===== config.mk =====
export PLATFORM = ihp-sg13g2
export DESIGN_NAME = fetch_unit
export DESIGN_NICKNAME = d
export VERILOG_FILES = /design/src/rtl/fetch_pkg.sv /design/src/rtl/fetch_unit_pc_reg.sv /design/src/rtl/fetch_unit.sv
export SDC_FILE = /design/constraint.sdc
export NUM_CORES = 1
export LEC_CHECK = 0
export BUFFER_PORTS_ARGS = -buffer_cell sg13g2_buf_4
export CAP_MARGIN = 25
export CORE_AREA = 20 20 88 91
export CTS_CLUSTER_DIAMETER = 30
export CTS_CLUSTER_SIZE = 4
export DETAILED_ROUTE_END_ITERATION = 10
export DIE_AREA = 0 0 108 111
export GPL_ROUTABILITY_DRIVEN = 1
export PLACE_DENSITY = 0.58
export SETUP_SLACK_MARGIN = 0.3
export SLEW_MARGIN = 20
export SYNTH_ARGS = -nofsm -noshare
export SYNTH_HDL_FRONTEND = slang
export SYNTH_SLANG_ARGS = --single-unit

===== constraint.sdc =====
create_clock -name clk -period 1.4 [get_ports clk]
set_input_delay 0.07 -clock clk [delete_from_list [all_inputs] [get_ports clk]]
set_output_delay 0.07 -clock clk [all_outputs]
set_load 0.05 [all_outputs]

===== src/rtl/fetch_pkg.sv =====
// Shared types and helpers for the instruction-fetch stage.
package fetch_pkg;

    localparam int INSTR_W = 8;

    typedef enum logic {RUN, HALTED} fetch_state_t;

    // Wraps at the memory depth rather than at 2**PC_W, so non-power-of-two depths work.
    function automatic int unsigned next_pc(input int unsigned pc, input int unsigned depth);
        return (pc == depth - 1) ? 0 : pc + 1;
    endfunction

endpackage


===== src/rtl/fetch_unit_pc_reg.sv =====
// Program counter: redirect with out-of-range clamp, increment-with-wrap, hold.
module pc_reg
    import fetch_pkg::*;
#(
    parameter  int IMEM_DEPTH = 4,
    parameter  int RESET_PC   = 0,
    localparam int PC_W       = $clog2(IMEM_DEPTH)
) (
    input  logic            clk,
    input  logic            reset,
    input  logic            load,
    input  logic [PC_W-1:0] target,
    input  logic            incr,
    output logic [PC_W-1:0] pc,
    output logic            bad_target
);

    logic target_oob;

    assign target_oob = (32'(target) >= 32'(IMEM_DEPTH));

    always_ff @(posedge clk) begin
        if (reset) begin
            pc         <= PC_W'(RESET_PC);
            bad_target <= 1'b0;
        end else begin
            bad_target <= 1'b0;
            if (load) begin
                if (target_oob) begin
                    pc         <= '0;
                    bad_target <= 1'b1;
                end else begin
                    pc <= target;
                end
            end else if (incr) begin
                pc <= PC_W'(next_pc(32'(pc), IMEM_DEPTH));
            end
        end
    end

endmodule


===== src/rtl/fetch_unit.sv =====
// Fetch stage: owns the PC, captures instruction memory output into the IR and
// hands it to the decoder over valid/ready, with branch redirect and halt/resume.
//
// state  | meaning
// RUN    | fetching whenever the IR is free or being consumed
// HALTED | no fetch, PC frozen; a held IR can still drain
module fetch_unit
    import fetch_pkg::*;
#(
    parameter  int IMEM_DEPTH = 4,
    parameter  int RESET_PC   = 0,
    localparam int PC_W       = $clog2(IMEM_DEPTH)
) (
    input  logic               clk,
    input  logic               reset,
    output logic [PC_W-1:0]    pc_value,
    input  logic [INSTR_W-1:0] instruction,
    output logic [INSTR_W-1:0] ir_out,
    output logic [PC_W-1:0]    ir_pc,
    output logic               ir_valid,
    input  logic               ir_ready,
    input  logic               branch_taken,
    input  logic [PC_W-1:0]    branch_target,
    input  logic               halt,
    input  logic               resume,
    output logic               halted,
    output logic               bad_target
);

    fetch_state_t state;
    logic         handshake;
    logic         loadable;
    logic         fetch_en;

    assign handshake = ir_valid && ir_ready;
    assign loadable  = !ir_valid || handshake;
    assign fetch_en  = (state == RUN) && !branch_taken && !halt && loadable;
    assign halted    = (state == HALTED);

    pc_reg #(
        .IMEM_DEPTH (IMEM_DEPTH),
        .RESET_PC   (RESET_PC)
    ) u_pc_reg (
        .clk        (clk),
        .reset      (reset),
        .load       (branch_taken),
        .target     (branch_target),
        .incr       (fetch_en),
        .pc         (pc_value),
        .bad_target (bad_target)
    );

    always_ff @(posedge clk) begin
        if (reset) begin
            state    <= RUN;
            ir_out   <= '0;
            ir_pc    <= '0;
            ir_valid <= 1'b0;
        end else begin
            case (state)
                RUN: begin
                    if (branch_taken) begin
                        ir_valid <= 1'b0;
                    end else if (halt) begin
                        state <= HALTED;
                        if (handshake) ir_valid <= 1'b0;
                    end else if (loadable) begin
                        ir_out   <= instruction;
                        ir_pc    <= pc_value;
                        ir_valid <= 1'b1;
                    end
                end
                HALTED: begin
                    if (branch_taken || handshake) ir_valid <= 1'b0;
                    if (resume) state <= RUN;
                end
                default: state <= RUN;
            endcase
        end
    end

endmodule

# After elaboration in Yosys (flattened, before gate mapping)
# Cells that the tools add are included.
[classes]
n_reduce_logical = 12
mux = 13
n_addsub = 1
n_eq_ne = 4
bitwise_logic = 3
[op_table]
columns = ["operator", "count"]
rows = [
  ["1-bit two-way mux", 8],
  ["4-bit inequality test, second input constant", 2],
  ["2-bit two-way mux", 3],
  ["1-bit logical AND", 4],
  ["1-bit case mux with 2 select lines", 2],
  ["4-bit AND reduction", 1],
  ["1-bit zero test", 3],
  ["1-bit inverter", 3],
  ["3-bit AND reduction", 1],
  ["2-bit by 1-bit adder with 2-bit output, second input constant", 1],
  ["2-bit equality test, second input constant", 1],
  ["1-bit logical OR", 2],
  ["2-bit by 1-bit inequality test with 1-bit output, second input constant", 1],
  ["2-bit nonzero test", 1],
]
[totals]
inputBits = 16
wordCells = 38
register_bits = 14
output_inout_bits = 15

# Logic depth before layout (Yosys ltp)
# Gate-level depths: netlist of the first run.
[depth]
word_depth = 6
ltp_mapped = 5
ltp_nobuf = 4

# Hierarchy
# A second synthesis of the first run with hierarchy kept.
[unflattened]
hier_cells = 69
area_unflattened_um2 = 1308.1
[by_module_without_submodules]
columns = ["mod", "seq_area_each_um2", "cells_each", "n_inst", "area_per_inst_um2"]
rows = [
  ["fetch_unit", 587.9, 55, 1, 1086.8],
  ["pc_reg", 98.0, 14, 1, 221.4],
]

# Least setup slack after synthesis of the first run
# Ideal clock, no wire load.
[synth_timing]
path_type = "register -> register"
startpoint = "register ir_valid"
endpoint = "register ir_pc[0]"
path_slack_ns = 0.408
synth_period_minus_slack_ns = 0.992
arrival_ns = 0.870
required_time_ns = 1.278
setup_ns = 0.122
path_buffers = 1
stages_incl_launch_ff = 6
path_cell_list = "dfrbpq_1 nor2b_2 nor4_2 buf_8 nand2b_1 a21oi_2"
[synth_between]
elab_chain_cells = 3
elab_cells_between_ends = 4
cone_classes = "reduce/logical: 4"
[synth_lines]
columns = ["element", "line_no", "text"]
rows = [
  ["start: declaration", "fetch_unit.sv:20", "output logic ir_valid,"],
  ["start signal: assignment", "fetch_unit.sv:58", "ir_valid <= 1'b0;"],
  ["start signal: assignment", "fetch_unit.sv:63", "ir_valid <= 1'b0;"],
  ["start signal: assignment", "fetch_unit.sv:66", "if (handshake) ir_valid <= 1'b0;"],
  ["1-bit zero test or 1-bit logical AND (tied branches)", "fetch_unit.sv:36, fetch_unit.sv:35", ""],
  ["1-bit logical OR *", "fetch_unit.sv:36", "assign loadable = !ir_valid || handshake;"],
  ["4-bit AND reduction (no line) *", "n/a", ""],
  ["end signal: assignment", "fetch_unit.sv:69", "ir_pc <= pc_value;"],
  ["end: declaration", "fetch_unit.sv:19", "output logic [PC_W-1:0] ir_pc,"],
]
# Mark *: on every way between the ends. The rest lies on a longest branch, timed or not.
# A chain may end at the register's enable or synchronous reset.

# Worst setup path in the final report of the first run
[layout_timing]
startpoint = "register ir_valid"
endpoint = "register ir_pc[1]"
# The elaborated chain is that of the path after synthesis.

==> results of run 1 <==
==> per-layer routing <==
layer,routed length [um],share of wire
Metal4,0,0
Metal3,1310,0.52
Metal2,1200,0.48
Metal5,0,0
==> worst paths after layout <==
| check | endpoint | slack, ns | cells after the start |
|---|---|---|---|
| setup / recovery | ir_pc[1] | 0.48 | 6 |
| hold / removal | halted | 0.03 | 2 |
| setup reg to reg | ir_pc[1] | 0.48 | 6 |
| hold reg to reg | ir_out[7] | 0.33 | 2 |
==> power by group through the flow <==
stage / combinational [mW] / clock, mW / sequential, mW
global placement: 0.142 / 0 / 0.580
finish: 0.144 / 0.125 / 0.568
detailed placement: 0.143 / 0 / 0.581
global route: 0.155 / 0.145 / 0.568
CTS: 0.143 / 0.132 / 0.568
floorplan: 0.0551 / 0 / 0.609
==> layout by cell type, fill, tap and decap left out, drive strengths merged, types with 2 or more instances in the layout <==
master,count
a21oi,13
buf,39
dfrbpq,14
inv,2
nand2,10
nand2b,12
nor2,3
nor4,2
tiehi,14
==> through the flow <==
| stage | utilization | setup slack (ns) |
|---|---|---|
| after floorplan | - | 0.408 |
| after detailed placement | 0.395 | 0.341 |
| final | 0.406 | 0.478 |
| after global placement | 0.395 | 0.382 |
| after CTS | 0.401 | 0.322 |
| after global routing | 0.406 | 0.423 |
==> timing repair <==
action	CTS	global route
setup endpoints to repair	0	8
hold endpoints to repair	0	0
setup buffers	0	3
==> cell type report <==
cell class                 instances  area, sq um
timing repair buffer              36          506
fill                             296         2740
clock buffer                       3         27.2
tie                               15          109
multi-input combinational         48          530
sequential                        14          686
inverter                           2         10.9
==> worst max-delay path, stage by stage, from the launching register on <==
cell and delay, ns:
dfrbpq_1 0.21, nor2b_2 0.10, nor4_2 0.12, buf_2 0.14, buf_1 0.11, nand2b_1 0.09
a21oi_2 0.06
==> kinds of logic after synthesis <==
group                     Yosys count  synth area share
AOI/OAI and AO/OA                  14             0.139
DFF                                14             0.524
buffers and inverters               6            0.0609
and+or+nand+nor                    33             0.255
other                               2            0.0111
xor gates and xnor gates            1            0.0111
==> reports/summary.txt, run 1 <==
Setup crit end kind - flop
Pwr per Cell Area - 448 nW/um^2
die width - 108 um
GRT Metal2 Usage - 0.0646
most common cell in the netlist - dfrbpq_1
I/O Buffers - 29
Max-slew headroom - 0.925
Internal Power - 670 uW
Setup CP Type - reg2reg
Hold Path Origin - reset
critical path peak fanout - 5
Max Freq - 1080 MHz
TNS Setup - 0 ns
WHS - 0.0281 ns
final-stage net count - 136
worst vdd ir - 2.07 mV
H-Tree Depth - 1
Ant. Diodes - 0
Critical Path Start - ir_valid
drt drc - 0
post-synth cell types - 22
Sw Share - 0.200
reg2reg start - ir_valid
CTS max path bufs - 2
final instance area - 1870 sq um
dpl cell area - 1820 sq um
clk root buf - buf_2
Comb power frac - 0.172
hold_buf cts - 0
Synth Cell Area - 1310 sq um
Crit path required time - 1.47 ns
WL final - 2510 um
Final Skew - 0.00178 ns
max cap viols - 0
Synth area leader - dfrbpq_1
Mapped Avg Cell Area - 18.7 sq um
Seq pwr share - 0.678
period utilisation layout - 0.659
#FFs+latches synth - 14
total number of vias - 571
CTS tree - built
CTS buffer count - 3
Metal3 Use GR - 0.0621
Synth area leaders - dfrbpq_1, a21oi_2, nand2_2
Die Ht - 111 um
Worst Tran Pin Value - 0.189 ns
placed wire-length estimate - 2090 um
Largest register FFs - 8
Seq/Total Area, Yosys - 0.524
core box area - 4600 sq um
outcome - complete, no violations
DRT antenna net count - 0
Tap Count - 0
Congestion Overflow GR - 0
clock sinks - 14
gr usage total - 0.0317
yosys warns - 1
Top Usage Layer GRT - Metal2
number of global-route vias before repair - 661
Slew Limit Fails - 0
Hold Crit Class - in2reg
largest net degree at the start of global routing - 9
non-filler instance count after layout - 118
share of layout cells above drive strength 1 - 0.483
Initial DRT Pass Iterations - 3
total power draw - 837 uW
Synth top cells by count - dfrbpq_1, nand2b_1, a21oi_2, nand2_2
Final min period - 0.922 ns
Resized cells post-CTS - 0
Wirelength per Cell - 21.2 um
Clock Power Share - 0.150
First DRT Iteration DRCs - 26
prevailing post-synth register cell - dfrbpq_1
antenna violations before repair - 0
unrepaired setup endpoints after global routing - no
routability cong. - 0.524
die area - 12000 sq um
first-pass GRT wire length - 4040 um
io pins - 31
Skew-Pair Late Insertion Delay - 0.18 ns
max-fanout violation count - 0
Initial Util - 0.284
via-per-instance ratio - 4.84
Area Growth Syn to Fin - 42.7%
CP arrival - 0.99 ns
global routing usage on Metal4 - 0
Rows - 18
Mapped Cells - 70
Hold Violations, Final - 0
CTS clk-pin slew, worst paths - 0.08 ns
# placed instances - 112
Yosys top cell area share - 0.524
Leakage - 182 nW
endpoints failing setup - 0
P_sw - 167 uW
CP startpoint kind - flop
Note: power is estimated with default switching activity, not from simulation.
==> run 2: changes to the inputs <==
--- a/config.mk
+++ b/config.mk
@@ -13,7 +13,7 @@
 export DETAILED_ROUTE_END_ITERATION = 10
 export DIE_AREA = 0 0 108 111
 export GPL_ROUTABILITY_DRIVEN = 1
-export PLACE_DENSITY = 0.58
+export PLACE_DENSITY = 0.6
 export SETUP_SLACK_MARGIN = 0.3
 export SLEW_MARGIN = 20
 export SYNTH_ARGS = -nofsm -noshare
==> constraint.sdc (replaced) <==
create_clock -name clk -period 0.83 [get_ports clk]
set_input_delay 0.0415 -clock clk [delete_from_list [all_inputs] [get_ports clk]]
set_output_delay 0.0415 -clock clk [all_outputs]
set_load 0.05 [all_outputs]
==> run 2 against run 1 <==
First-iteration DRC count is 46% lower. Clock skew hardly changed. Fmax is 2.1% higher. Wire length up 8.4%. Flip-flop and latch count is the same. The run now ends with negative setup slack unresolved. Die area unchanged. Sequential power increased by 71%. Critical endpoint is now ir_pc[0].
==> reports/summary.txt, run 2 (synthesized netlist as in run 1, its figures left out) <==
TNS Setup - -0.643 ns (-0.643 ns)
total number of vias - 587 (+2.8%)
via-per-instance ratio - 4.52 (-6.7%)
Leakage - 166 nW (-8.4%)
worst vdd ir - 19.2 mV (+830%)
CP Cell Sequence - nor2b_2, nor4_2, buf_2, nand2b_1, a21oi_2
Sw Share - 0.194 (-0.00514)
Clock Power Share - 0.136 (-0.014)
Internal Power - 1.20 mW (+79%)
Initial DRT Pass Iterations - 2 (-1)
clk root buf - buf_2
Tap Count - 0 (unchanged)
drt drc - 0 (unchanged)
Comb power frac - 0.213 (+0.041)
Final Skew - 0.00183 ns (+0.0000435 ns)
Worst Tran Pin Value - 0.213 ns (+0.0235 ns)
CTS max path bufs - 2 (unchanged)
Max-slew headroom - 0.915 (-0.00939)
outcome - finished, violations left
DRT antenna net count - 0 (unchanged)
Setup CP Type - reg2reg
max cap viols - 0 (unchanged)
placed wire-length estimate - 2170 um (+3.8%)
share of layout cells above drive strength 1 - 0.585 (+0.102)
# placed instances - 116 (+3.6%)
CTS clk-pin slew, worst paths - 0.07 ns (about the same)
commonest non-fill, non-tap cells in the layout - buf_4, tiehi, buf_8
CP arrival - 0.96 ns (-0.03 ns)
H-Tree Depth - 1 (unchanged)
antenna violations before repair - 0 (unchanged)
worst setup margin - -0.0731 ns (-0.551 ns)
failing checks - negative setup slack
gr usage total - 0.0334 (+0.00163)
first-pass GRT wire length - 4310 um (+6.8%)
core box area - 4600 sq um (unchanged)
number of global-route vias before repair - 685 (+3.6%)
Setup crit end kind - flop
largest net degree at the start of global routing - 9 (unchanged)
Hold Path Origin - reset
final instance area - 2230 sq um (+19%)
FILL cells - 286 (-3.4%)
First DRT Iteration DRCs - 14 (-46%)
Ant. Diodes - 0 (unchanged)
Hold Path Depth - 2 (unchanged)
Crit path required time - 0.89 ns (-0.58 ns)
dpl cell area - 1830 sq um (+0.60%)
routability cong. - 0.523 (about the same)
non-filler instance count after layout - 130 (+10%)
die width - 108 um (unchanged)
io pins - 31 (unchanged)
critical path's slowest cell - dfrbpq_2
CTS buffer count - 3 (unchanged)
Worst Hold End - ir_valid
commonest non-fill, non-tap cell in the layout - buf_4
hold_buf cts - 2 (+2)
dpl ws - -0.0916 ns (-0.432 ns)
Hold Crit Class - in2reg
Largest register FFs - 8 (unchanged)
Final min period - 0.903 ns (-0.0191 ns)
reg2reg start - ir_valid
Congestion Overflow GR - 0 (unchanged)
Max Freq - 1110 MHz (+2.1%)
Wirelength per Cell - 20.9 um (-1.6%)
Area Growth Syn to Fin - 70.4%
CTS tree - built
die area - 12000 sq um (unchanged)
final-stage net count - 148 (+8.8%)
Hold Violations, Final - 0 (unchanged)
critical path peak fanout - 7 (+2)
reg2reg path depth - 5 (-1)
clock sinks - 14 (unchanged)
R2R Setup Slk - -0.07 ns (-0.55 ns)
Crit Reg-Reg Endpoint - ir_pc[0]
P_sw - 289 uW (+73%)
CP startpoint kind - flop
endpoints failing setup - 10 (+10)
I/O Buffers - 29 (unchanged)
unrepaired setup endpoints after global routing - yes
Pwr per Cell Area - 667 nW/um^2 (+49%)
WL final - 2720 um (+8.4%)
total power draw - 1.49 mW (+78%)
Seq pwr share - 0.651 (-0.027)
Skew-Pair Late Insertion Delay - 0.17 ns (about the same)
Die Ht - 111 um (unchanged)
Rows - 18 (unchanged)
Max stage delay on crit path - 0.20 ns (about the same)
Slew Limit Fails - 0 (unchanged)
max-fanout violation count - 0 (unchanged)
period utilisation layout - 1.09 (+0.429)
Initial Util - 0.284 (unchanged)
-- run 2: worst max path at each step --
| stage | startpoint | endpoint | slack (ns) | depth (start not counted) |
|---|---|---|---|---|
| 5_1_grt | ir_valid | ir_pc[0] | -0.13 | 5 |
| 2_1_floorplan | ir_valid | ir_pc[0] | -0.12 | 5 |
| 4_1_cts | ir_valid | ir_pc[0] | -0.07 | 5 |
| 6_report | ir_valid | ir_pc[0] | -0.07 | 5 |
| 3_3_place_gp | ir_valid | ir_pc[1] | -0.04 | 5 |
| 3_5_place_dp | ir_valid | ir_pc[1] | -0.09 | 5 |
-- run 2: per-layer routing --
layer   up-vias  routed length [um]  track usage
Metal2      243                1400       0.0789
Metal1      344                   -            -
Metal3        0                1320       0.0574
Metal5        -                   0            0
Metal4        0                   0            0
-- run 2: stage by stage --
stage / hold WS (ns) / utilization
after global routing: -0.00303 / 0.485
final: 0.0188 / 0.485
after detailed placement: 0.194 / 0.397
after CTS: 0.00504 / 0.469
after global placement: 0.193 / 0.397
after floorplan: 0.0914 / -
-- run 2: timing repair --
item                                   4_1_cts  5_1_grt
setup buffers                                8        1
setup endpoints to repair                   28       28
resized for setup                           31        5
endpoints found under the hold margin        2        2
pin swaps                                    8        4
-- run 2: power groups by stage --
stage	Combinational, mW	Sequential [mW]	Clock (mW)
2_1_floorplan	0.0928	1.03	0
3_3_place_gp	0.237	0.979	0
3_5_place_dp	0.240	0.979	0
4_1_cts	0.303	0.967	0.218
5_1_grt	0.336	0.967	0.249
6_report	0.316	0.969	0.202
-- run 2: critical path: cells and delay by family (launching register included) --
kind	cells	cell delay [ns]
simple gates	3	0.37
flops	1	0.20
compound gates	1	0.05
buf+inv	1	0.18
-- run 2: cell type report --
class                      count  area, sq um  share of cell area
clock buffer                   3         27.2              0.0122
inverter                       2         10.9             0.00488
multi-input combinational     48          557               0.250
sequential                    14          704               0.315
tie                           15          109              0.0488
timing repair buffer          48          824               0.369
==> run 3: changes to the inputs <==
--- a/config.mk
+++ b/config.mk
@@ -7,13 +7,13 @@
 export LEC_CHECK = 0
 export BUFFER_PORTS_ARGS = -buffer_cell sg13g2_buf_4
 export CAP_MARGIN = 25
-export CORE_AREA = 20 20 88 91
+export CORE_AREA = 20 20 83 86
 export CTS_CLUSTER_DIAMETER = 30
 export CTS_CLUSTER_SIZE = 4
 export DETAILED_ROUTE_END_ITERATION = 10
-export DIE_AREA = 0 0 108 111
+export DIE_AREA = 0 0 103 106
 export GPL_ROUTABILITY_DRIVEN = 1
-export PLACE_DENSITY = 0.6
+export PLACE_DENSITY = 0.67
 export SETUP_SLACK_MARGIN = 0.3
 export SLEW_MARGIN = 20
 export SYNTH_ARGS = -nofsm -noshare
==> run 3 against run 2 <==
The run still ends with negative setup slack unresolved. Critical path depth rose by 1. Sequential power about the same. Non-clock buffer count unchanged. Via count up 8.9%. Setup slack improved by 0.022 ns. Critical endpoint is now ir_out[3].
==> reports/summary.txt, run 3 (synthesized netlist as in run 1, its figures left out) <==
largest net degree at the start of global routing - 9 (unchanged)
final-stage net count - 148 (unchanged)
Initial Util - 0.347 (+0.0626)
Tap Count - 0 (unchanged)
Leakage - 120 nW (-28%)
Ant. Diodes - 0 (unchanged)
worst setup margin - -0.0509 ns (+0.0222 ns)
First DRT Iteration DRCs - 33 (+19)
Internal Power - 1.21 mW (+1.2%)
core box area - 3770 sq um (-18%)
CP Cell Sequence - nor2b_2, nor4_2, buf_4, buf_8, nand2b_1, a21oi_2
dpl ws - -0.106 ns (-0.0144 ns)
CTS tree - built
period utilisation layout - 1.06 (-0.0267)
Die Ht - 106 um (-4.5%)
io pins - 31 (unchanged)
Comb power frac - 0.212 (about the same)
WL final - 2950 um (+8.4%)
clock sinks - 14 (unchanged)
DR WL Metal3 - 1350 um (+2.7%)
critical path peak fanout - 8 (+1)
max cap viols - 0 (unchanged)
Final Skew - 0.00885 ns (+0.00703 ns)
Final min period - 0.881 ns (-0.0222 ns)
dpl cell area - 1820 sq um (-0.30%)
non-filler instance count after layout - 131 (+0.77%)
share of layout cells above drive strength 1 - 0.588 (+0.00317)
Rows - 16 (-2)
Skew-Pair Late Insertion Delay - 0.18 ns (about the same)
worst vdd ir - 9.82 mV (-49%)
Sw Share - 0.201 (+0.00672)
outcome - finished, violations left
Largest register FFs - 8 (unchanged)
commonest non-fill, non-tap cell in the layout - buf_8
number of global-route vias before repair - 667 (-2.6%)
die width - 103 um (-4.6%)
gr usage total - 0.0370 (+0.00364)
Metal4 routed WL - 19 um (+19 um)
Max Freq - 1140 MHz (+2.5%)
Initial DRT Pass Iterations - 4 (+2)
Wirelength per Cell - 22.5 um (+7.6%)
die area - 10900 sq um (-8.9%)
drt drc - 0 (unchanged)
P_sw - 305 uW (+5.6%)
Slew Limit Fails - 0 (unchanged)
Seq pwr share - 0.637 (-0.014)
antenna violations before repair - 0 (unchanged)
endpoints failing setup - 11 (+1)
failing checks - negative setup slack
Area Growth Syn to Fin - 69.7%
I/O Buffers - 29 (unchanged)
CTS clk-pin slew, worst paths - 0.08 ns (about the same)
CP startpoint kind - flop
critical path's slowest cell - dfrbpq_2
Congestion Overflow GR - 0 (unchanged)
CP arrival - 0.94 ns (-0.02 ns)
top sig layer - Metal4
Setup CP Type - reg2reg
Max stage delay on crit path - 0.21 ns (about the same)
max-fanout violation count - 0 (unchanged)
CTS max path bufs - 2 (unchanged)
unrepaired setup endpoints after global routing - yes
CTS buffer count - 3 (unchanged)
Setup crit end kind - flop
Crit path required time - 0.89 ns (about the same)
placed wire-length estimate - 2100 um (-3.4%)
FILL cells - 200 (-30%)
commonest non-fill, non-tap cells in the layout - buf_8, buf_4, tiehi
DRT Metal2 WL - 1580 um (+12%)
Pwr per Cell Area - 683 nW/um^2 (+2.5%)
routability cong. - 0.528 (+0.84%)
Worst Tran Pin Value - 0.132 ns (-0.0812 ns)
first-pass GRT wire length - 4330 um (+0.35%)
final instance area - 2220 sq um (-0.41%)
# placed instances - 116 (unchanged)
DRT antenna net count - 0 (unchanged)
Hold Crit Class - in2reg
Clock Power Share - 0.151 (+0.015)
clk root buf - buf_2
Hold Violations, Final - 0 (unchanged)
H-Tree Depth - 1 (unchanged)
via-per-instance ratio - 4.88 (+8.0%)
total number of vias - 639 (+8.9%)
Max-slew headroom - 0.948 (+0.0324)
-- run 3: cell types whose count changed in the layout (fill, tap and decap cells not counted), moves of 2 or more --
| cell | delta |
|---|---|
| buf_8 | +5 |
| dfrbpq_2 | +2 |
| dfrbpq_1 | -2 |
| buf_2 | -2 |
| buf_16 | -2 |
-- run 3: power by group through the flow --
stage | logic (mW) | clock network, mW | registers [mW]
CTS | 0.292 | 0.228 | 0.965
finish | 0.322 | 0.229 | 0.967
floorplan | 0.0928 | 0 | 1.03
global route | 0.341 | 0.254 | 0.968
detailed placement | 0.236 | 0 | 0.979
global placement | 0.235 | 0 | 0.979
-- run 3: layout make-up --
class / count / area [sq um] / share of cell area
clock buffer: 4 / 34.5 / 0.0155
timing repair buffer: 48 / 816 / 0.367
tie: 15 / 109 / 0.0490
inverter: 2 / 10.9 / 0.00490
sequential: 14 / 708 / 0.318
multi-input combinational: 48 / 544 / 0.245
-- run 3: worst paths after layout --
check,start,endpoint,slack (ns),cells past startpoint
setup reg to reg,ir_valid,ir_out[3],-0.05,6
hold / removal,reset,ir_out[6],0.02,2
setup / recovery,ir_valid,ir_out[3],-0.05,6
hold reg to reg,ir_out[5],ir_out[5],0.33,2
-- run 3: per-layer routing --
layer   track usage  vias to the layer above
Metal1            -                      345
Metal2       0.0929                      290
Metal3       0.0599                        4
Metal4            0                        0
Metal5            0                        -
-- run 3: metrics by stage --
stage	power [mW]	TNS, ns	hold slack, ns	utilization
after floorplan	1.12	-1.19	0.0914	-
after global placement	1.21	-0.232	0.194	0.483
after detailed placement	1.22	-0.966	0.196	0.483
after CTS	1.48	-0.121	0.00618	0.553
after global routing	1.56	-1.03	0.00550	0.589
final	1.52	-0.364	0.0179	0.589
-- run 3: critical path, delay by kind of cell (launching register included) --
| family | cells | cell delay (ns) |
|---|---|---|
| flip-flops | 1 | 0.21 |
| AO/OA/AOI/OAI | 1 | 0.05 |
| AND/OR/NAND/NOR | 3 | 0.26 |
| buffers and inverters | 2 | 0.25 |
-- run 3: timing repair --
action	in CTS	in global routing
cloned	0	0
endpoints found under the hold margin	0	1
pin swaps	6	2
hold buffers	0	1
setup buffers	7	3
endpoints found under the setup margin	28	28
gates resized for setup	29	12
